<file path="config.mk">
export PLATFORM = ihp-sg13g2
export DESIGN_NAME = dac_spi_writer_flat
export DESIGN_NICKNAME = d
export VERILOG_FILES = /design/src/rtl/dac_spi_writer_pkg.sv /design/src/rtl/dac_spi_writer_if.sv /design/src/rtl/dac_spi_writer_sclk_divider.sv /design/src/rtl/dac_spi_writer.sv /design/src/flat_wrapper.sv
export SDC_FILE = /design/constraint.sdc
export NUM_CORES = 1
export LEC_CHECK = 0
export BUFFER_PORTS_ARGS = -buffer_cell sg13g2_buf_2
export CORE_MARGIN = 18
export CORE_UTILIZATION = 35
export DETAILED_ROUTE_END_ITERATION = 10
export PLACE_DENSITY = 0.58
export SYNTH_ARGS = -nofsm -noshare
export SYNTH_HDL_FRONTEND = slang
export SYNTH_SLANG_ARGS = --single-unit
</file>
<file path="constraint.sdc">
create_clock -name clk -period 1.4 [get_ports clk]
set_clock_uncertainty 0.05 [all_clocks]
set_input_delay 0.14 -clock clk [delete_from_list [all_inputs] [get_ports clk]]
set_output_delay 0.14 -clock clk [all_outputs]
set_load 0.01 [all_outputs]
</file>
<file path="src/rtl/dac_spi_writer_pkg.sv">
// dac_spi_writer_pkg
//   Shared definitions for the DAC SPI writer: FSM state type, default
//   frame width / bit-counter width and a small constant helper.
package dac_spi_writer_pkg;

  localparam int unsigned DAC_DATA_WIDTH = 16;
  localparam int unsigned DAC_CNT_WIDTH  = $clog2(DAC_DATA_WIDTH + 1);

  typedef enum logic [2:0] {
    ST_IDLE,
    ST_SETUP,
    ST_SHIFT,
    ST_HOLD,
    ST_GAP
  } dac_state_t;

  function automatic int unsigned max2(input int unsigned a, input int unsigned b);
    return (a > b) ? a : b;
  endfunction

endpackage

</file>
<file path="src/rtl/dac_spi_writer_if.sv">
// dac_spi_writer_if
//   Sample handshake between the producer (DSP/control logic) and the DAC
//   SPI writer.
//   dac_valid / dac_data : producer -> writer, word offered for transmission
//   dac_ready            : writer -> producer, word accepted on valid&&ready
//   dac_busy             : writer -> producer, frame in progress
//   dac_done             : writer -> producer, one-cycle end-of-frame pulse
//   master modport = producer side, slave modport = writer side.
interface dac_spi_writer_if #(
  parameter int unsigned DATA_WIDTH = 16
) ();
  logic                  dac_valid;
  logic [DATA_WIDTH-1:0] dac_data;
  logic                  dac_ready;
  logic                  dac_busy;
  logic                  dac_done;

  modport master (output dac_valid, dac_data, input dac_ready, dac_busy, dac_done);
  modport slave  (input dac_valid, dac_data, output dac_ready, dac_busy, dac_done);
endinterface

</file>
<file path="src/rtl/dac_spi_writer_sclk_divider.sv">
// dac_spi_writer_sclk_divider
//   Serial-clock generator. While en is high it counts CLK_DIV system clocks
//   per half-period and toggles a registered sclk, starting low. fall is a
//   one-cycle enable coinciding with the clock edge on which sclk drops.
//   Dropping en forces sclk low and restarts the count.
//   Ports: clk, rstn (async active low), en, sclk, fall.
module dac_spi_writer_sclk_divider #(
  parameter int unsigned CLK_DIV = 2
) (
  input  logic clk,
  input  logic rstn,
  input  logic en,
  output logic sclk,
  output logic fall
);

  localparam int unsigned CW = (CLK_DIV > 1) ? $clog2(CLK_DIV) : 1;
  localparam logic [CW-1:0] TC = CW'(CLK_DIV - 1);

  logic [CW-1:0] cnt;
  logic          tick;

  assign tick = en && (cnt == TC);
  assign fall = tick && sclk;

  always_ff @(posedge clk or negedge rstn) begin
    if (!rstn) begin
      cnt  <= '0;
      sclk <= 1'b0;
    end else if (!en) begin
      cnt  <= '0;
      sclk <= 1'b0;
    end else if (tick) begin
      cnt  <= '0;
      sclk <= ~sclk;
    end else begin
      cnt  <= cnt + CW'(1);
    end
  end

endmodule

</file>
<file path="src/rtl/dac_spi_writer.sv">
// dac_spi_writer
//   SPI mode-0, MSB-first master writing parallel samples to a serial DAC.
//   One word is taken per valid/ready handshake; frame is
//   SETUP (CS_SETUP) -> SHIFT (DATA_WIDTH bits of 2*CLK_DIV cycles)
//   -> HOLD (CS_HOLD) -> GAP (idle gap) -> IDLE.
//   Ports: clk, rstn (async active low), dac (handshake, slave modport),
//          dac_csn, dac_sclk, dac_sdi (DAC pins, all registered),
//          dac_ldacn (load strobe, only when DAC_LDAC_EN is defined).
//   Build option DAC_LDAC_EN: adds a 2-cycle active-low LDAC pulse after csn
//   rises and stretches the idle gap to at least 2 cycles.
module dac_spi_writer
  import dac_spi_writer_pkg::*;
#(
  parameter int unsigned DATA_WIDTH = DAC_DATA_WIDTH,
  parameter int unsigned CLK_DIV    = 2,
  parameter int unsigned CS_SETUP   = 1,
  parameter int unsigned CS_HOLD    = 1,
  parameter int unsigned IDLE_GAP   = 2
) (
  input  logic             clk,
  input  logic             rstn,
  dac_spi_writer_if.slave  dac,
  output logic             dac_csn,
  output logic             dac_sclk,
  output logic             dac_sdi
`ifdef DAC_LDAC_EN
  ,
  output logic             dac_ldacn
`endif
);

`ifdef DAC_LDAC_EN
  localparam int unsigned GAP_LEN = max2(IDLE_GAP, 2);
`else
  localparam int unsigned GAP_LEN = IDLE_GAP;
`endif
  localparam int unsigned PH_MAX = max2(max2(CS_SETUP, CS_HOLD), max2(GAP_LEN, 1));
  localparam int unsigned PW     = $clog2(PH_MAX + 1);
  localparam int unsigned BW     = $clog2(DATA_WIDTH + 1);

  dac_state_t            state, state_n;
  logic [PW-1:0]         ph_cnt;
  logic [BW-1:0]         bit_cnt;
  logic [DATA_WIDTH-1:0] sr;
  logic                  ready_q, done_q, csn_q;
  logic                  accept, sclk_fall, last_fall, hold_exit;

  dac_spi_writer_sclk_divider #(.CLK_DIV(CLK_DIV)) u_div (
    .clk  (clk),
    .rstn (rstn),
    .en   (state == ST_SHIFT),
    .sclk (dac_sclk),
    .fall (sclk_fall)
  );

  assign accept    = dac.dac_valid && ready_q;
  assign last_fall = (state == ST_SHIFT) && sclk_fall && (bit_cnt == BW'(DATA_WIDTH - 1));
  assign hold_exit = (state == ST_HOLD) && (ph_cnt == PW'(CS_HOLD - 1));

  always_comb begin
    state_n = state;
    unique case (state)
      ST_IDLE:  if (accept) state_n = ST_SETUP;
      ST_SETUP: if (ph_cnt == PW'(CS_SETUP - 1)) state_n = ST_SHIFT;
      ST_SHIFT: if (last_fall) state_n = ST_HOLD;
      ST_HOLD:  if (hold_exit) state_n = (GAP_LEN == 0) ? ST_IDLE : ST_GAP;
      ST_GAP:   if (ph_cnt == PW'(GAP_LEN - 1)) state_n = ST_IDLE;
      default:  state_n = ST_IDLE;
    endcase
  end

  // ready/csn are registered from the next state so they change on the same
  // edge as the state itself and never glitch.
  always_ff @(posedge clk or negedge rstn) begin
    if (!rstn) begin
      state   <= ST_IDLE;
      ph_cnt  <= '0;
      bit_cnt <= '0;
      sr      <= '0;
      ready_q <= 1'b0;
      done_q  <= 1'b0;
      csn_q   <= 1'b1;
    end else begin
      state   <= state_n;
      ready_q <= (state_n == ST_IDLE);
      done_q  <= hold_exit;
      csn_q   <= !((state_n == ST_SETUP) || (state_n == ST_SHIFT) || (state_n == ST_HOLD));

      if ((state_n != state) || (state == ST_IDLE) || (state == ST_SHIFT))
        ph_cnt <= '0;
      else
        ph_cnt <= ph_cnt + PW'(1);

      if (accept)
        bit_cnt <= '0;
      else if ((state == ST_SHIFT) && sclk_fall)
        bit_cnt <= bit_cnt + BW'(1);

      // sdi is the MSB of the shift register; it moves only on sclk falls
      // (not after the last bit, so the LSB is held through HOLD) and is
      // cleared as csn rises so sdi stays low while deselected.
      if (accept)
        sr <= dac.dac_data;
      else if ((state == ST_SHIFT) && sclk_fall && !last_fall)
        sr <= {sr[DATA_WIDTH-2:0], 1'b0};
      else if (hold_exit)
        sr <= '0;
    end
  end

  assign dac.dac_ready = ready_q;
  assign dac.dac_busy  = (state != ST_IDLE);
  assign dac.dac_done  = done_q;
  assign dac_csn       = csn_q;
  assign dac_sdi       = sr[DATA_WIDTH-1];

`ifdef DAC_LDAC_EN
  logic ldac_d;
  always_ff @(posedge clk or negedge rstn) begin
    if (!rstn) begin
      ldac_d    <= 1'b0;
      dac_ldacn <= 1'b1;
    end else begin
      ldac_d    <= done_q;
      dac_ldacn <= !(done_q || ldac_d);
    end
  end
`endif

endmodule
</file>
<file path="src/flat_wrapper.sv">
// flat-port wrapper written by rule: the top's interface ports become plain ports
module dac_spi_writer_flat import dac_spi_writer_pkg::*;
#(
  parameter int unsigned DATA_WIDTH = DAC_DATA_WIDTH,
  parameter int unsigned CLK_DIV    = 2,
  parameter int unsigned CS_SETUP   = 1,
  parameter int unsigned CS_HOLD    = 1,
  parameter int unsigned IDLE_GAP   = 2
)
  (clk, rstn, dac_csn, dac_sclk, dac_sdi, dac_dac_valid, dac_dac_data, dac_dac_ready, dac_dac_busy, dac_dac_done);
  dac_spi_writer_if #(.DATA_WIDTH(DATA_WIDTH)) dac_i ();
  input  logic clk;
  input  logic rstn;
  output logic dac_csn;
  output logic dac_sclk;
  output logic dac_sdi;
  input wire logic [$bits(dac_i.dac_valid)-1:0] dac_dac_valid;
  input wire logic [$bits(dac_i.dac_data)-1:0] dac_dac_data;
  output wire logic [$bits(dac_i.dac_ready)-1:0] dac_dac_ready;
  output wire logic [$bits(dac_i.dac_busy)-1:0] dac_dac_busy;
  output wire logic [$bits(dac_i.dac_done)-1:0] dac_dac_done;
  assign dac_i.dac_valid = dac_dac_valid;
  assign dac_i.dac_data = dac_dac_data;
  assign dac_dac_ready = dac_i.dac_ready;
  assign dac_dac_busy = dac_i.dac_busy;
  assign dac_dac_done = dac_i.dac_done;
  dac_spi_writer #(.DATA_WIDTH(DATA_WIDTH), .CLK_DIV(CLK_DIV), .CS_SETUP(CS_SETUP), .CS_HOLD(CS_HOLD), .IDLE_GAP(IDLE_GAP)) u_core (.clk(clk), .rstn(rstn), .dac(dac_i), .dac_csn(dac_csn), .dac_sclk(dac_sclk), .dac_sdi(dac_sdi));
endmodule
</file>
# Word-level counts from Yosys, hierarchy flattened
# Index checks and enable logic that the tools add are counted.
# classes
n_addsub,3
n_eq_ne,11
bitwise_logic,1
mul,0
n_reduce_logical,19
n_div,0
shift,0
n_mux,16
order_cmp,0
# op_table
operator,count
16-bit 2-to-1 mux,3
3-bit 2-to-1 mux,5
3-bit one-hot mux with 5 select lines,1
3-bit by 2-bit equality test with 1-bit output (second input constant),4
5-bit 2-to-1 mux,2
1-bit logical AND,7
3-bit by 1-bit equality test with 1-bit output (second input constant),2
3-bit zero test,2
3-bit nonzero test,2
5-bit by 1-bit adder with 5-bit output (second input constant),1
5-bit by 4-bit equality test with 1-bit output (second input constant),1
1-bit logical OR,4
1-bit 2-to-1 mux,4
3-bit equality test (second input constant),1
3-bit != test,1
2-bit by 1-bit adder with 2-bit output (second input constant),1
2-bit by 1-bit equality test with 1-bit output (second input constant),1
1-bit zero test,2
2-bit zero test,1
2-bit 2-to-1 mux,1
2-bit by 1-bit != test with 1-bit output (second input constant),1
2-bit nonzero test,1
1-bit adder (second input constant),1
1-bit inverter,1
# word_totals
mem_count,0
output_inout_bits,6
mem_bits_rw,0
reg_bits,31
rom_bits,0
latchBits,0
in_bits,19

# Depth between registers and ports, before layout
# Gate-level depths: netlist of run 1.
# logic_depth
ltp_word,11
depth_mapped,7
ltp_nobuf,4

# By module
# From an unflattened synthesis of run 1, not the netlist that was laid out.
# hier_totals
cells_unflattened,178
area_unflattened_um2,3137.1
# by_module_without_submodules
mod,instances,area_per_inst_um2,cells_each,seq_area_each_um2
dac_spi_writer,1,2993.7,172,1420.7
dac_spi_writer_sclk_divider,1,143.3,6,98.0

# Worst setup path before layout of run 1
# No wires, ideal clock.
# synth_path
path_kind,register to register
from,register u_core.bit_cnt[2]
to,register u_core.sr[15]
stages_incl_launch_ff,8
setup_time_ps,117
path_buffers,3
arrival_ps,954
period_less_slack_ps,1121
slack_ps,279
path_cell_list,dfrbpq_1 nand4_1 or2_1 buf_4 a221oi_1 buf_2 buf_8 a21o_1
# synth_between
elab_chain_len,6
# synth_rtl
element,line,source
from (decl),dac_spi_writer.sv:43,logic [BW-1:0] bit_cnt;
from (signal assigned),dac_spi_writer.sv:97,bit_cnt <= bit_cnt + BW'(1);
5-bit by 4-bit equality test with 1-bit output (*),dac_spi_writer.sv:57,assign last_fall = (state == ST_SHIFT) && sclk_fall && (bit_cnt == BW'(DATA_WIDTH - 1));
1-bit logical AND (*),dac_spi_writer.sv:57,
1-bit zero test (*),dac_spi_writer.sv:104,else if ((state == ST_SHIFT) && sclk_fall && !last_fall)
1-bit logical AND (*),dac_spi_writer.sv:104,
16-bit 2-to-1 mux,dac_spi_writer.sv:104,
16-bit 2-to-1 mux,dac_spi_writer.sv:102,if (accept)
to (signal assigned),dac_spi_writer.sv:103,sr <= dac.dac_data;
to (signal assigned),dac_spi_writer.sv:105,"sr <= {sr[DATA_WIDTH-2:0], 1'b0};"
to (decl),dac_spi_writer.sv:44,logic [DATA_WIDTH-1:0] sr;
# Mark *: on every way between the ends. The rest lies on a longest branch, timed or not.
# A chain may end at the register's enable or synchronous reset.

# Worst setup path in the final report of run 1
# layout_path
from,register u_core.bit_cnt[2]
to,register u_core.sr[13]
# Same word-level chain as after synthesis.

==> impl_metrics.ini, run 1 <==
[timing]
finalSetupTns_ns = 0
hold_viol_final = 0
max_slew_margin_pct = 91.0
setup_ws_ns = 0.172
fin_crit_sh_pct = 87.7
timing.fmax_mhz = 814
setup_violations = 0
fin_crit_ns = 1.23
fanout_violations = 0
rsz0062_at_grt = false
final-max-slew-violation-count = 0
worst_pin_slew_ns = 0.227

[die]
taps = 0
die_h_um = 128
fp.dieW_um = 128
rows = 24
die_area_sq_um = 16500
io_pins = 25
start_util_pct = 35.9
fp.coreArea_sq_um = 8320

[logic_synthesis]
synth_top_area_share_pct = 50.9
yosysSeqAreaShare_pct = 50.9
synthFlopType = dfrbpq_1
synthDistinctLibCells = 26
ys_ff_latch = 31
netlist_top_cells_count = a21o_1 (31), dfrbpq_1 (31), and2_1 (19), nand2_1 (19), nor4_1 (19)
synth_area_leaders = dfrbpq_1 (51%), a21o_1 (13%), nor4_1 (6.9%)
yosysTopAreaCell = dfrbpq_1
synthCells = 177
syn_area_sq_um = 2990
yosys_warnings = 1
avgSynthCellArea_sq_um = 16.9
synth_nets = 196

[route]
first_pass_iters = 4
finalWirelength_um = 5150
drc_errors = 0
detail-route-antenna-nets = 0
drtIter0Drc = 58
wl_per_cell_um = 23.3
vias = 1355
vias_per_cell = 6.13

[placement]
globalplace.congestion = 0.480
portBuffers = 24
pre_cts_ws_ns = 0.128
post-dp-hpwl_um = 3950

[critical_path]
worstSetupStartpointType = register
r2r_setup_slack_ns = 0.17
arrival_ns = 1.28
endpoint_kind = register
path_class = reg -> reg
path_max_fanout = 8
required_ns = 1.45

[power]
p_leak_nw = 317
vdd_drop_max_mv = 2.89
power.density_nw_per_um2 = 486

[layout]
area_delta_synth_final_pct = 13.5
drive_gt1_share_pct = 16.3
antenna_cells = 0
seqCellArea_sq_um = 1520
final_nets = 241
multi_input_area_sq_um = 1320
nFillCells = 538

[global_routing]
overflow = 0
grt_pass1_wl_um = 8660
track_usage_pct = 4.92
grt_start_max_net_pins = 9
antenna_found_initial = 0
grt_pass1_vias = 1471

[run]
maxCapViolCount = 0

[clocking]
clk_latency_ns = 0.22
cts_hold_buf = 0
cts_root_buffer = buf_4
cts_tree = built
cts.clk_slew.worst_paths_ns = 0.04
clockBufferDepth = 2
htree_levels = 3
numClockSinks = 31
cts_buffers = 9

[hold_path]
hold_class = in -> async

[outcome]
outcome = complete, no violations
-- state kept, by name, indices dropped and copies added (netlist names) --
signal and cells:
u_core.bit_cnt 5, u_core.dac.dac_done 1, u_core.dac.dac_ready 1, u_core.dac_csn 1, u_core.ph_cnt 2, u_core.sr 16, u_core.state 3, u_core.u_div.cnt 1
u_core.u_div.sclk 1
-- worst paths after layout --
| path | depth (start not counted) | startpoint | endpoint |
|---|---|---|---|
| setup / recovery | 5 | u_core.bit_cnt[2] | u_core.sr[13] |
| hold / removal | 1 | rstn | u_core.sr[12] |
| setup reg to reg | 5 | u_core.bit_cnt[2] | u_core.sr[13] |
| hold reg to reg | 1 | u_core.ph_cnt[0] | u_core.ph_cnt[0] |
| max in group asynchronous | 2 | rstn | u_core.u_div.sclk |
| min in group clk | 3 | dac_dac_data[0] | u_core.sr[0] |
-- per-stage QoR --
stage	power (mW)	hold slack (ns)	utilization, %	instances	area [sq um]
final	1.65	0.0917	40.8	221	3390
after global routing	1.70	0.0823	40.8	221	3390
after CTS	1.66	0.0883	40.7	221	3390
after detailed placement	1.22	0.236	39.1	211	3250
after global placement	1.22	0.233	39.1	211	3250
after floorplan	1.19	0.187	-	177	2990
-- per-layer routing --
metal / global-route usage (%) / wire length, um
Metal3: 7.88 / 2240
Metal5: 0 / 0
Metal4: 0 / 16
Metal2: 12.3 / 2890
-- worst max-delay path, cell delays in order, from the launching register on --
cell	delay (ns)
dfrbpq_1	0.21
nand4_1	0.16
or2_1	0.17
a221oi_1	0.21
buf_2	0.18
a21o_1	0.13
-- cells in the final DEF (no fill, tap or decap), types with 2 or more instances in the layout --
master     n
a21o_1    31
and2_1    19
buf_1     21
buf_2     26
buf_4      9
dfrbpq_1  31
inv_1      5
nand2_1   19
nand3_1    2
nand4_1    2
nor2_1    12
nor2b_1    3
nor4_1    19
o21ai_1    3
or2_1      5
xnor2_1    5
-- power breakdown --
part	switching, mW	total [mW]	internal (mW)
Sequential	0	1.18	1.18
Combinational	0.0147	0.0293	0.0146
Clock	0.206	0.442	0.236
Total	0.220	1.65	1.43
-- kinds of logic after synthesis --
family / after synthesis / share of synthesized area, %
flip-flops: 31 / 50.9
AO/OA/AOI/OAI: 37 / 15.2
multiplexers: 1 / 0.608
XOR/XNOR: 6 / 2.92
AND/OR/NAND/NOR: 85 / 25.6
buffers and inverters: 17 / 4.80
-- final cells by class --
cell class	instances	share of cell area (%)
clock buffers	9	3.85
clock inverters	1	0.161
inverters	4	0.642
multi-input cells	129	39.1
flip-flops and latches	31	44.8
repair buffers	47	11.5
-- what timing repair did --
item                                    CTS  global route
resized for setup                         0             2
endpoints found under the setup margin    0            15
setup buffers                             0             0
(Power assumes the default switching activity.)
==> run 2: changes to the inputs <==
Settings changed: CORE_UTILIZATION 35 to 57, PLACE_DENSITY 0.58 to 0.85.
==> run 2 against run 1 <==
Routed wire length barely moved. Worst setup slack got worse by 0.018 ns. Total power barely moved. Hold slack improved by 0.0012 ns. Via count rose by 3.2%. Sequential share of layout area rose by 0.22 points. Critical path depth did not move. Global-route usage rose by 1.5 points. Sequential power barely moved. Maximum frequency fell by 1.4%. Combinational power rose by 1%. Largest cell class unchanged.
==> impl_metrics.ini, run 2 (synthesized netlist as in run 1, its figures left out) <==
[outcome]
outcome = complete, no violations

[critical_path]
path_max_fanout = 6
worstSetupStartpointType = register
required_ns = 1.45
path_class = reg -> reg
endpoint_kind = register
arrival_ns = 1.30

[timing]
max_slew_margin_pct = 90.8
fin_crit_sh_pct = 89.0
hold_ws_ns = 0.0929
hold_viol_final = 0
worst_pin_slew_ns = 0.232
rsz0062_at_grt = false
setup_violations = 0
fin_crit_ns = 1.25
final-max-slew-violation-count = 0
finalSetupTns_ns = 0
timing.fmax_mhz = 803
fanout_violations = 0

[layout]
area_delta_synth_final_pct = 12.9
final_nets = 239
top_regs = u_core.sr x16, u_core.bit_cnt x5, u_core.state x3
regMostFlops = u_core.sr
antenna_cells = 0
drive_gt1_share_pct = 16.0
final_cell_mix = a21o_1 (31), dfrbpq_1 (31), buf_2 (25)
largest_reg_flops = 16

[clocking]
htree_levels = 3
cts.clk_slew.worst_paths_ns = 0.04
numClockSinks = 31
clockBufferDepth = 2
cts_tree = built
clk_latency_ns = 0.22
cts_root_buffer = buf_4
cts_setup_buffers = 0
cts_buffers = 9
cts-resized-gates = 0
cts_hold_buf = 0

[die]
taps = 0
rows = 18
start_util_pct = 61.0
die_h_um = 108
io_pins = 25
fp.coreArea_sq_um = 4900
fp.dieW_um = 108
die_area_sq_um = 11700

[global_routing]
grt_pass1_wl_um = 8600
grt_pass1_vias = 1411
track_usage_pct = 6.47
overflow = 0
grt_start_max_net_pins = 9
antenna_found_initial = 0

[power]
p_leak_nw = 111
vdd_drop_max_mv = 3.74
power.density_nw_per_um2 = 488

[route]
vias_per_cell = 6.39
wl_per_cell_um = 23.5
finalWirelength_um = 5150
first_pass_iters = 4
drc_errors = 0
vias = 1399
detail-route-antenna-nets = 0
drtIter0Drc = 120

[placement]
globalplace.congestion = 0.487
post-dp-hpwl_um = 3880
portBuffers = 24

[run]
maxCapViolCount = 0

[hold_path]
hold_class = in -> reg
[run 2: where the power goes]
group          internal [mW]  switching [mW]  total (mW)
Sequential              1.18               0        1.18
Combinational         0.0146          0.0151      0.0297
Clock                  0.237           0.205       0.441
Total                   1.43           0.220        1.65
[run 2: layer usage]
metal | up-vias | track usage [%] | wire length [um]
Metal5 | - | 0 | 18
Metal4 | 3 | 0 | 98
Metal3 | 25 | 9.52 | 2190
Metal2 | 646 | 17.4 | 2840
Metal1 | 725 | - | -
[run 2: worst max-delay path: stages (launching register included)]
cell and delay, ns:
dfrbpq_1 0.22, nand4_1 0.14, or2_1 0.17, a221oi_1 0.21, buf_1 0.19, a21o_1 0.14
[run 2: final timing paths]
path | startpoint | to | slack (ns) | cells past startpoint
setup / recovery | u_core.bit_cnt[0] | u_core.sr[12] | 0.15 | 5
hold / removal | dac_dac_data[0] | u_core.sr[0] | 0.09 | 3
setup reg to reg | u_core.bit_cnt[0] | u_core.sr[12] | 0.15 | 5
hold reg to reg | u_core.ph_cnt[0] | u_core.ph_cnt[0] | 0.24 | 1
max in group asynchronous | rstn | u_core.sr[14] | 0.90 | 2
min in group asynchronous | rstn | u_core.sr[1] | 0.10 | 1
[run 2: area by class of cell]
type,instances,area (sq um)
Clock inverter,1,5.44
Inverter,4,21.8
Fill cell,240,1530
Clock buffer,9,131
Timing Repair Buffer,45,372
Sequential cell,31,1520
Multi-Input combinational cell,129,1320
[run 2: stage by stage]
| stage | utilization [%] | std cells | area (sq um) | worst slack, ns | power (mW) |
|---|---|---|---|---|---|
| floorplan | - | 177 | 2990 | 0.279 | 1.19 |
| global placement | 66.1 | 209 | 3240 | 0.238 | 1.22 |
| detailed placement | 66.1 | 209 | 3240 | 0.198 | 1.22 |
| CTS | 68.9 | 219 | 3370 | 0.147 | 1.65 |
| global route | 68.9 | 219 | 3370 | 0.0694 | 1.69 |
| finish | 68.9 | 219 | 3370 | 0.154 | 1.65 |
==> run 3: changes to the inputs <==
Settings changed: CORE_UTILIZATION 57 to 51, PLACE_DENSITY 0.85 to 0.81.
Clock period 1.4 ns to 1 ns, I/O delays scaled along.
==> run 3 against run 2 <==
The run now ends with setup timing unresolved. Worst setup slack worse by 0.32 ns. Sequential share of layout area decreased by 4.9 points. Via count up 10%. Sequential cell count unchanged. First-iteration DRC count down 38%. Core utilization shrank 2.5 points. Highest routed layer is now Metal4.
==> impl_metrics.ini, run 3 (synthesized netlist as in run 1, its figures left out) <==
[outcome]
outcome = finished with violations
violations = setup timing

[global_routing]
grt_pass1_vias = 1491
grt_pass1_wl_um = 9350
antenna_found_initial = 0
track_usage_pct = 6.86
overflow = 0
grt_start_max_net_pins = 9

[clocking]
cts.clk_slew.worst_paths_ns = 0.04
cts_hold_buf = 0
clk_latency_ns = 0.22
cts_root_buffer = buf_4
cts_tree = built
clockBufferDepth = 2
numClockSinks = 31
cts_buffers = 9
htree_levels = 3

[power]
power.density_nw_per_um2 = 632
total_power_mw = 2.40
vdd_drop_max_mv = 6.15
p_leak_nw = 143

[die]
fp.coreArea_sq_um = 5730
die_area_sq_um = 12700
fp.dieW_um = 113
rows = 20
taps = 0
die_h_um = 113
io_pins = 25
start_util_pct = 52.1

[route]
detail-route-antenna-nets = 0
vias_per_cell = 6.11
drc_errors = 0
vias = 1539
wl_per_cell_um = 23.0
drtIter0Drc = 75
first_pass_iters = 4
finalWirelength_um = 5790

[placement]
portBuffers = 24
post-dp-hpwl_um = 4400
pre_cts_ws_ns = -0.115
globalplace.congestion = 0.487
dpl_cell_area_sq_um = 3500

[timing]
fanout_violations = 0
hold_ws_ns = 0.0454
rsz0062_at_grt = true
timing.fmax_mhz = 860
worst_pin_slew_ns = 0.232
fin_crit_ns = 1.16
final-max-slew-violation-count = 0
setup_ws_ns = -0.163
hold_viol_final = 0
fin_crit_sh_pct = 116
setup_violations = 20
max_slew_margin_pct = 90.8

[critical_path]
worstSetupStartpointType = register
endpoint_kind = register
path_max_fanout = 3
arrival_ns = 1.22
required_ns = 1.05
rr_worst_depth = 7
path_class = reg -> reg

[run]
maxCapViolCount = 0

[layout]
antenna_cells = 0
layout_commonest_cell = buf_1
final_nets = 266
drive_gt1_share_pct = 25.4
top_regs = u_core.sr x16, u_core.bit_cnt x5, u_core.state x3
fin_util_pct = 66.3
design_area_sq_um = 3800
regMostFlops = u_core.sr
area_delta_synth_final_pct = 27.3
largest_reg_flops = 16
final_cell_mix = buf_1 (35), buf_2 (34), a21o_1 (31)

[hold_path]
hold_path_depth = 3
hold_class = in -> reg
-- run 3: metrics by stage --
step / instances / setup TNS [ns]
2_1_floorplan: 177 / -1.34
3_3_place_gp: 231 / -0.681
3_5_place_dp: 231 / -1.72
4_1_cts: 247 / -2.08
5_1_grt: 252 / -3.10
6_report: 252 / -2.25
-- run 3: layout make-up --
type / instances / area [sq um]
Fill cell: 277 / 1930
Clock buffer: 15 / 174
Multi-Input combinational cell: 129 / 1370
Sequential cell: 31 / 1530
Clock inverter: 1 / 5.44
Timing Repair Buffer: 72 / 704
Inverter: 4 / 23.6
-- run 3: timing repair --
item / CTS / global route
setup endpoints to repair: 19 / 23
setup buffers: 1 / 5
pin swaps: 15 / 8
gates resized for setup: 3 / 15
-- run 3: metal layers --
layer | vias up | track usage, % | wire, um
Metal2 | 711 | 18.9 | 3130
Metal4 | 0 | 0.385 | 321
Metal3 | 40 | 9.48 | 2340
Metal5 | - | 0 | 0
Metal1 | 788 | - | -
-- run 3: report_power, final --
group | internal, mW | switching, mW
Clock | 0.399 | 0.317
Combinational | 0.0203 | 0.0222
Sequential | 1.65 | 0
Total | 2.07 | 0.339
-- run 3: worst max-delay path, cell delays in order, from the launching register on --
cell	delay [ns]
dfrbpq_2	0.19
nand4_1	0.15
or2_1	0.15
buf_2	0.09
buf_8	0.08
buf_8	0.07
o21ai_1	0.15
or2_1	0.12
-- run 3: worst paths after layout --
kind | from | end | slack, ns
setup / recovery | u_core.bit_cnt[2] | u_core.dac_csn | -0.16
setup reg to reg | u_core.bit_cnt[2] | u_core.dac_csn | -0.16
min in group asynchronous | rstn | u_core.sr[5] | 0.06
hold / removal | dac_dac_data[0] | u_core.sr[0] | 0.05
hold reg to reg | u_core.sr[6] | u_core.sr[6] | 0.26
max in group asynchronous | rstn | u_core.sr[12] | 0.53
